===== src/rtl/fp16_pkg.sv =====
// Shared FP16 types and constants for the pipelined floating-point units.
// Tags pair a valid bit with the requester id that owns an in-flight operation.
package fp16_pkg;

    localparam int FP16_W          = 16;
    localparam int EXP_BIAS        = 15;
    localparam int DEFAULT_MUL_LAT = 4;

    typedef logic [FP16_W-1:0] fp16_t;
    typedef logic              req_id_t;

    typedef struct packed {
        logic    valid;
        req_id_t id;
    } tag_t;

endpackage


===== src/rtl/fp16_mult_arbiter_if.sv =====
// Requester-side bus of the shared multiplier: two operand channels in, one
// tagged result pulse out. Requesters use master, the arbiter uses slave.
interface fp16_mult_arbiter_if;
    import fp16_pkg::*;

    logic [1:0] req_valid;
    logic [1:0] req_ready;
    fp16_t      req_a0;
    fp16_t      req_b0;
    fp16_t      req_a1;
    fp16_t      req_b1;
    logic [1:0] resp_valid;
    fp16_t      resp_data;

    modport master (
        output req_valid, req_a0, req_b0, req_a1, req_b1,
        input  req_ready, resp_valid, resp_data
    );

    modport slave (
        input  req_valid, req_a0, req_b0, req_a1, req_b1,
        output req_ready, resp_valid, resp_data
    );

endinterface


===== src/rtl/fp16_tag_pipe.sv =====
// Fixed-depth {valid, id} shift register that shadows a pipelined FP unit so
// each result can be matched to the requester that issued it.
module fp16_tag_pipe
    import fp16_pkg::*;
#(
    parameter int DEPTH = DEFAULT_MUL_LAT
) (
    input  logic clock,
    input  logic rst_n,
    input  tag_t tag_in,
    output tag_t tag_out
);

    tag_t stages [DEPTH];

    always_ff @(posedge clock or negedge rst_n) begin
        if (!rst_n) begin
            for (int i = 0; i < DEPTH; i++) begin
                stages[i] <= '0;
            end
        end else begin
            stages[0] <= tag_in;
            for (int i = 1; i < DEPTH; i++) begin
                stages[i] <= stages[i-1];
            end
        end
    end

    assign tag_out = stages[DEPTH-1];

endmodule


===== src/rtl/fp16_mult_arbiter.sv =====
// Round-robin front end that shares one pipelined FP16 multiplier between two
// requesters and routes each product back to its owner in issue order.
module fp16_mult_arbiter
    import fp16_pkg::*;
#(
    parameter int MUL_LAT = DEFAULT_MUL_LAT,
    parameter int CNT_W   = 4
) (
    input  logic                clock,
    input  logic                rst_n,
    fp16_mult_arbiter_if.slave  req_bus,
    input  logic                hold,
    output logic                mul_valid,
    output fp16_t               mul_a,
    output fp16_t               mul_b,
    input  fp16_t               mul_result,
    output fp16_t               last_result,
    output logic [CNT_W-1:0]    inflight_cnt
);

    logic       rr_last;
    logic [1:0] grant;
    logic [1:0] accept;
    req_id_t    accept_id;
    req_id_t    issue_id;
    fp16_t      sel_a;
    fp16_t      sel_b;
    tag_t       tag_in;
    tag_t       tag_out;

    // On contention the requester that did not win last time goes next.
    always_comb begin
        grant = 2'b00;
        case (req_bus.req_valid)
            2'b01:   grant = 2'b01;
            2'b10:   grant = 2'b10;
            2'b11:   grant = rr_last ? 2'b01 : 2'b10;
            default: grant = 2'b00;
        endcase
    end

    assign req_bus.req_ready = grant & {2{~hold}};
    assign accept            = req_bus.req_valid & req_bus.req_ready;
    assign accept_id         = accept[1];
    assign sel_a             = accept_id ? req_bus.req_a1 : req_bus.req_a0;
    assign sel_b             = accept_id ? req_bus.req_b1 : req_bus.req_b0;

    always_ff @(posedge clock or negedge rst_n) begin
        if (!rst_n) begin
            mul_valid <= 1'b0;
            mul_a     <= '0;
            mul_b     <= '0;
            issue_id  <= 1'b0;
            rr_last   <= 1'b1;
        end else begin
            mul_valid <= |accept;
            if (|accept) begin
                mul_a    <= sel_a;
                mul_b    <= sel_b;
                issue_id <= accept_id;
                rr_last  <= accept_id;
            end
        end
    end

    assign tag_in = '{valid: mul_valid, id: issue_id};

    fp16_tag_pipe #(
        .DEPTH (MUL_LAT)
    ) u_tag_pipe (
        .clock   (clock),
        .rst_n   (rst_n),
        .tag_in  (tag_in),
        .tag_out (tag_out)
    );

    // The tag leaving the pipe lines up with mul_result in the same cycle.
    always_ff @(posedge clock or negedge rst_n) begin
        if (!rst_n) begin
            req_bus.resp_valid <= 2'b00;
            req_bus.resp_data  <= '0;
            last_result        <= '0;
        end else begin
            req_bus.resp_valid <= tag_out.valid ? (tag_out.id ? 2'b10 : 2'b01) : 2'b00;
            if (tag_out.valid) begin
                req_bus.resp_data <= mul_result;
                last_result       <= mul_result;
            end
        end
    end

    // Decrement on the edge that raises resp_valid, so the count peaks at MUL_LAT+1.
    always_ff @(posedge clock or negedge rst_n) begin
        if (!rst_n) begin
            inflight_cnt <= '0;
        end else begin
            case ({|accept, tag_out.valid})
                2'b10:   inflight_cnt <= inflight_cnt + CNT_W'(1);
                2'b01:   inflight_cnt <= inflight_cnt - CNT_W'(1);
                default: inflight_cnt <= inflight_cnt;
            endcase
        end
    end

endmodule


===== src/flat_wrapper.sv =====
// flat-port wrapper written by rule: the top's interface ports become plain ports
module fp16_mult_arbiter_flat import fp16_pkg::*;
#(
    parameter int MUL_LAT = DEFAULT_MUL_LAT,
    parameter int CNT_W   = 4
)
  (clock, rst_n, hold, mul_valid, mul_a, mul_b, mul_result, last_result, inflight_cnt, req_bus_req_valid, req_bus_req_a0, req_bus_req_b0, req_bus_req_a1, req_bus_req_b1, req_bus_req_ready, req_bus_resp_valid, req_bus_resp_data);
  fp16_mult_arbiter_if req_bus_i ();
  input  logic clock;
  input  logic rst_n;
  input  logic hold;
  output logic mul_valid;
  output fp16_t mul_a;
  output fp16_t mul_b;
  input  fp16_t mul_result;
  output fp16_t last_result;
  output logic [CNT_W-1:0] inflight_cnt;
  input wire logic [$bits(req_bus_i.req_valid)-1:0] req_bus_req_valid;
  input wire logic [$bits(req_bus_i.req_a0)-1:0] req_bus_req_a0;
  input wire logic [$bits(req_bus_i.req_b0)-1:0] req_bus_req_b0;
  input wire logic [$bits(req_bus_i.req_a1)-1:0] req_bus_req_a1;
  input wire logic [$bits(req_bus_i.req_b1)-1:0] req_bus_req_b1;
  output wire logic [$bits(req_bus_i.req_ready)-1:0] req_bus_req_ready;
  output wire logic [$bits(req_bus_i.resp_valid)-1:0] req_bus_resp_valid;
  output wire logic [$bits(req_bus_i.resp_data)-1:0] req_bus_resp_data;
  assign req_bus_i.req_valid = req_bus_req_valid;
  assign req_bus_i.req_a0 = req_bus_req_a0;
  assign req_bus_i.req_b0 = req_bus_req_b0;
  assign req_bus_i.req_a1 = req_bus_req_a1;
  assign req_bus_i.req_b1 = req_bus_req_b1;
  assign req_bus_req_ready = req_bus_i.req_ready;
  assign req_bus_resp_valid = req_bus_i.resp_valid;
  assign req_bus_resp_data = req_bus_i.resp_data;
  fp16_mult_arbiter #(.MUL_LAT(MUL_LAT), .CNT_W(CNT_W)) u_core (.clock(clock), .rst_n(rst_n), .req_bus(req_bus_i), .hold(hold), .mul_valid(mul_valid), .mul_a(mul_a), .mul_b(mul_b), .mul_result(mul_result), .last_result(last_result), .inflight_cnt(inflight_cnt));
endmodule

===== config.mk =====
export PLATFORM = asap7
export DESIGN_NAME = fp16_mult_arbiter_flat
export DESIGN_NICKNAME = d
export VERILOG_FILES = /design/src/rtl/fp16_pkg.sv /design/src/rtl/fp16_mult_arbiter_if.sv /design/src/rtl/fp16_tag_pipe.sv /design/src/rtl/fp16_mult_arbiter.sv /design/src/flat_wrapper.sv
export SDC_FILE = /design/constraint.sdc
export NUM_CORES = 1
export LEC_CHECK = 0
export BUFFER_PORTS_ARGS = -buffer_cell BUFx2_ASAP7_75t_R
export CAP_MARGIN = 15
export CORE_MARGIN = 1.2
export CORE_UTILIZATION = 45
export CORNER = BC
export CTS_BUF_LIST = BUFx16f_ASAP7_75t_R
export DETAILED_ROUTE_END_ITERATION = 10
export PLACE_DENSITY = 0.87
export SKIP_CTS_REPAIR_TIMING = 1
export SYNTH_ARGS = -nofsm -noshare
export SYNTH_HDL_FRONTEND = slang
export SYNTH_SLANG_ARGS = --single-unit

===== constraint.sdc =====
# times in ps, capacitances in fF
create_clock -name clock -period 141 [get_ports clock]
set_input_delay 21.15 -clock clock [delete_from_list [all_inputs] [get_ports clock]]
set_output_delay 21.15 -clock clock [all_outputs]
set_load 0.5 [all_outputs]

# Word level (Yosys, flattened, before mapping)
# Index checks and enable logic that the tools add are counted.
dict set report totals {
  reg_bits 65
  output_inout_bits 73
}
dict set report classes {
  add_sub_neg 2
  n_eq_ne 5
  n_mux 7
  bitwise 3
  reduce_logical 2
}
# op count
set ops {}
lappend ops {{two-way mux 16 bit} 2}
lappend ops {{one-hot mux 4 bit (2 select lines)} 1}
lappend ops {{== test 2 bit (second input constant)} 3}
lappend ops {{two-way mux 2 bit} 3}
lappend ops {{one-hot mux 2 bit (3 select lines)} 1}
lappend ops {{adder 4 x 1 -> 4 bit (second input constant)} 1}
lappend ops {{AND 2 bit} 2}
lappend ops {{== test 2 x 1 -> 1 bit (second input constant)} 2}
lappend ops {{subtractor 4 x 1 -> 4 bit (second input constant)} 1}
lappend ops {{nonzero test 2 bit} 1}
lappend ops {{OR reduction 2 bit} 1}
lappend ops {{NOT 1 bit} 1}

# Logic depth before layout (Yosys ltp)
dict set report depth {
  word_depth 7
  depth_mapped 6
  depth_no_buf 6
}

# Cells and area by module
# A second synthesis with hierarchy kept.
dict set report unflattened {
  hier_cells 357
  hier_area_um2 54.106
}
# module n_inst cells_each area_per_inst_um2 seq_area_each_um2
set modules_own_cells {}
lappend modules_own_cells {fp16_mult_arbiter 1 338 50.301 21.608}
lappend modules_own_cells {fp16_tag_pipe 1 19 3.805 3.033}

# Worst setup path before layout
# OpenSTA, ideal clock, no wires.
dict set report synth_timing {
  path_type {reg-to-reg}
  start {register u_core.u_tag_pipe.stages, in the netlist u_core.u_tag_pipe.tag_out[1]}
  end {register u_core.inflight_cnt[2]}
  arrival_ps 146.6
  required_ps 126.3
  slack_ps -20.3
  path_stages_with_launch 7
  period_less_slack_ps 161.3
  cell_sequence {DFFASRHQNx1 INVx1 OA21x2 FAx1 OR4x1 OA21x2 XNOR2x2}
}
dict set report synth_via {
  elab_chain_cells 2
  elab_cells_between_ends 4
}
# element line
set synth_rtl {}
lappend synth_rtl {{start, declared} fp16_tag_pipe.sv:14} ;# tag_t stages [DEPTH];
lappend synth_rtl {{start signal, assigned by index} fp16_tag_pipe.sv:24} ;# stages[i] <= stages[i-1];
lappend synth_rtl {{== test 2 x 1 -> 1 bit / == test 2 bit (equally long branches)} fp16_mult_arbiter.sv:97} ;# case ({|accept, tag_out.valid})
lappend synth_rtl {{one-hot mux 4 bit (2 select lines) / nonzero test 2 bit (equally long branches)} -}
lappend synth_rtl {{end signal, assigned} fp16_mult_arbiter.sv:98} ;# 2'b10: inflight_cnt <= inflight_cnt + CNT_W'(1);
lappend synth_rtl {{end signal, assigned} fp16_mult_arbiter.sv:99} ;# 2'b01: inflight_cnt <= inflight_cnt - CNT_W'(1);
lappend synth_rtl {{end signal, assigned} fp16_mult_arbiter.sv:100} ;# default: inflight_cnt <= inflight_cnt;
lappend synth_rtl {{end, declared} fp16_mult_arbiter.sv:18} ;# output logic [CNT_W-1:0] inflight_cnt
# Parallel ways exist; a longest one is shown, timed or not.
# A chain may end at the register's enable or synchronous reset.

# Final worst setup path
dict set report layout_timing {
  start {register u_core.rr_last}
  end {output port req_bus_req_ready[1]}
}
dict set report layout_via {
  elab_chain_cells 3
}
# element line
set layout_rtl {}
lappend layout_rtl {{start, declared} fp16_mult_arbiter.sv:21} ;# logic rr_last;
lappend layout_rtl {{start signal, assigned} fp16_mult_arbiter.sv:61} ;# rr_last <= accept_id;
lappend layout_rtl {{two-way mux 2 bit} fp16_mult_arbiter.sv:37} ;# 2'b11: grant = rr_last ? 2'b01 : 2'b10;
lappend layout_rtl {{one-hot mux 2 bit (3 select lines)} fp16_mult_arbiter.sv:34} ;# case (req_bus.req_valid)
lappend layout_rtl {{AND 2 bit} fp16_mult_arbiter.sv:42} ;# assign req_bus.req_ready = grant & {2{~hold}};
lappend layout_rtl {{end, declared} flat_wrapper.sv:23} ;# output wire logic [$bits(req_bus_i.req_ready)-1:0] req_bus_req_ready;
# Every way passes these cells.

==> qor.yml <==
synthesis:
  syn_avg_cell_area_um2: 0.152
  netlist.top_cell.by_area: "DFFASRHQNx1"
  synthesis.area_um2: 53.6
  yosys_warnings: 1
  synth.yosys.seq_area_share_pct: 45.9
  synth_top_cells_by_count: "DFFASRHQNx1 (65), INVx1 (65), AND2x2 (54), NAND2x1 (33), OA31x2 (32)"
  synth_cells: 352
  yosysTopAreaCellShare_pct: 45.9
  synthArstFlopShare_pct: 100
  yosys-top-cells-area: "DFFASRHQNx1 (46%), OA31x2 (13%), AND2x2 (8.8%)"
  ys_seq_elements: 65
  synth_cell_types: 27
  synth_ff_type: "DFFASRHQNx1"
placement:
  place_ws_ps: -26.7
  io_buffers: 157
  place.gp.congestion: 0.510
  dp.cells: 643
  hpwl_um: 935
sta:
  period_needed_ps: 176
  hold_viol_final: 0
  rsz0062_at_grt: "true"
  period_share_pct: 125
  hold_ws_ps: 4.66
  clock_skew_ps: 2.65
  worst_slew_pin_slew_ps: 63.1
  finalSetupTns_ps: -859
  fmax_mhz: 5680
  relSlewSlack_pct: 80.3
  final_max_slew_viol_count: 0
  setup_slack_ps: -34.9
  setup_viol: 40
global_route:
  grt_pass1_vias: 3845
  grt_max_degree: 21
  grtUsageTotal_pct: 7.85
  grt_pass1_wl_mm: 1.82
  grt-ovfl-total: 0
setup_path:
  critical-path-top-delay-family: "buffers and inverters"
  cp_common_cell: "BUFx6f"
  crit_fanout: 7
  path_cells: "INVx2 > AO211x2 > INVx6 > BUFx6f > BUFx6f"
  critPathKind: "flop to output pin"
  end_kind: "output pin"
  slowest_delay_ps: 41
  critPathBufInv: 4
  cp_slowest_cell: "DFFASRHQNx1"
  startpoint_type: "flop"
  worstPathRequired_ps: 120
  cp.arrival_ps: 155
route:
  wl_m2_um: 423
  dr.pass1.iters: 4
  totalWireLength_mm: 1.18
  m3_length_um: 556
  vias: 3792
  drt_iter0_markers: 79
  dr_wl_m4_um: 136
  routedWlPerCell_um: 1.72
  drc: 0
  vias_per_cell: 5.54
  ant_nets: 0
final_layout:
  diodes: 0
  layout.cells.non_filler: 685
  area_growth_pct: 40.6
  layout.nets: 688
  drive_above_1_share_pct: 58.5
status:
  status: "finished, violations left"
  violations: "negative setup slack"
cts:
  ctsRootBufferMaster: "BUFx16f"
  clk_pin_slew_ps: 8
  cts_made_buffers: 9
  htreeDepth: 3
  clock_path_buffers: 2
  cts_tree: "built"
  cts.sinks: 65
  clkLatencyLatePin_ps: 36
power:
  power_frac_seq_pct: 32.8
  total_power_w: 0.00243
  power_frac_clock_pct: 37.2
  ir_worst_vdd_mv: 25.8
  internal_power_w: 0.00176
  cellLeakagePower_nw: 40.6
  powerDensity_nw_per_um2: 32200
  power.switching_w: 0.000672
  swShare_pct: 27.7
  p_comb_share_pct: 30.0
floorplan:
  start_util_pct: 46.9
  dieArea_um2: 177
  die_y_um: 13.3
  pin_count: 158
  die_w_um: 13.3
  core-area_um2: 114
  core.rowCount: 39
run:
  drv_cap: 0
hold_path:
  hp-class: "input port to asynchronous set/reset pin"
[per-stage QoR]
| step | area [µm²] | util (%) |
|---|---|---|
| finish | 75.4 | 66.0 |
| global route | 75.4 | 66.0 |
| CTS | 73.1 | 64.0 |
| detailed placement | 69.8 | 61.1 |
| global placement | 69.8 | 61.1 |
| floorplan | 56.7 | - |
[metal layers]
| metal | global-route usage (%) | share of wire (%) |
|---|---|---|
| M7 | 0 | 0 |
| M6 | 0 | 0 |
| M5 | 2.85 | 5.3 |
| M4 | 3.90 | 12 |
| M3 | 15.5 | 47 |
| M2 | 16.4 | 36 |
[registers in the layout (all words and copies together), names as in the netlist, 2 cells and up]
name                       cells
u_core.u_tag_pipe.stages       6
u_core.req_bus.resp_data      16
u_core.mul_a                  16
u_core.u_tag_pipe.tag_out      2
u_core.inflight_cnt            4
u_core.mul_b                  16
u_core.req_bus.resp_valid      2
[cells by family after synthesis]
family                   after synthesis  share of synthesized area (%)
AND/OR/NAND/NOR                      120                           22.6
buffers and inverters                102                           11.9
flip-flops                            65                           45.9
AO/OA/AOI/OAI                         60                           18.3
XOR/XNOR                               3                          0.897
adder cells (fa/ha/maj)                1                          0.381
other                                  1                         0.0816
[power by group through the flow]
stage	registers [W]	clock network, W	logic [W]
4_1_cts	0.000795	0.000912	0.000703
6_report	0.000796	0.000903	0.000729
3_5_place_dp	0.000801	0	0.000702
3_3_place_gp	0.000800	0	0.000689
2_1_floorplan	0.000796	0	0.000446
5_1_grt	0.000803	0.000938	0.000767
[final timing paths]
| check | start | end | slack [ps] | depth (start not counted) |
|---|---|---|---|---|
| worst max-delay path | u_core.rr_last$_DFFE_PN1P_ | req_bus_req_ready[1] | -35 | 5 |
| worst min-delay path | rst_n | u_core.u_tag_pipe.stages[7]$_DFF_PN0_ | 5 | 2 |
| worst max register to register | u_core.u_tag_pipe.tag_out[1]$_DFF_PN0_ | u_core.inflight_cnt[2]$_DFFE_PN0P_ | -33 | 6 |
| worst min register to register | u_core.u_tag_pipe.stages[2]$_DFF_PN0_ | u_core.u_tag_pipe.tag_out[0]$_DFF_PN0_ | 31 | 1 |
| max in group asynchronous | rst_n | u_core.req_bus.resp_data[11]$_DFFE_PN0P_ | 83 | 3 |
| min in group clock | mul_result[4] | u_core.req_bus.resp_data[4]$_DFFE_PN0P_ | 9 | 3 |
[final cells by class]
cell class / count / area (µm²)
tie: 65 / 2.84
fill: 528 / 38.9
inverter: 69 / 3.19
clock buffer: 9 / 2.89
clock inverter: 7 / 0.408
multi-input combinational: 184 / 22.8
sequential: 65 / 24.6
timing repair buffer: 208 / 16.3
tap: 78 / 2.27
[layout by cell type, fill, tap and decap left out]
master and n:
FAx1 1, BUFx5 1, BUFx16f 9, AO22x1 1, OA211x2 2, NAND2x1 33
NOR2x2 1, XNOR2x2 3, AOI21x1 1, AND3x1 1, INVx6 1, TIEHIx1 65
AO211x2 1, BUFx6f 10, AND2x4 30, OA31x2 32, NOR2x1 2, AO21x2 1
AND4x1 1, AND2x2 51, INVx1 63, OR4x1 1, BUFx3 26, AO21x1 18
DFFASRHQNx1 65, BUFx2 171, INVx3 2, OA21x2 4, INVx2 10
Power figures use the tool's default switching activity.
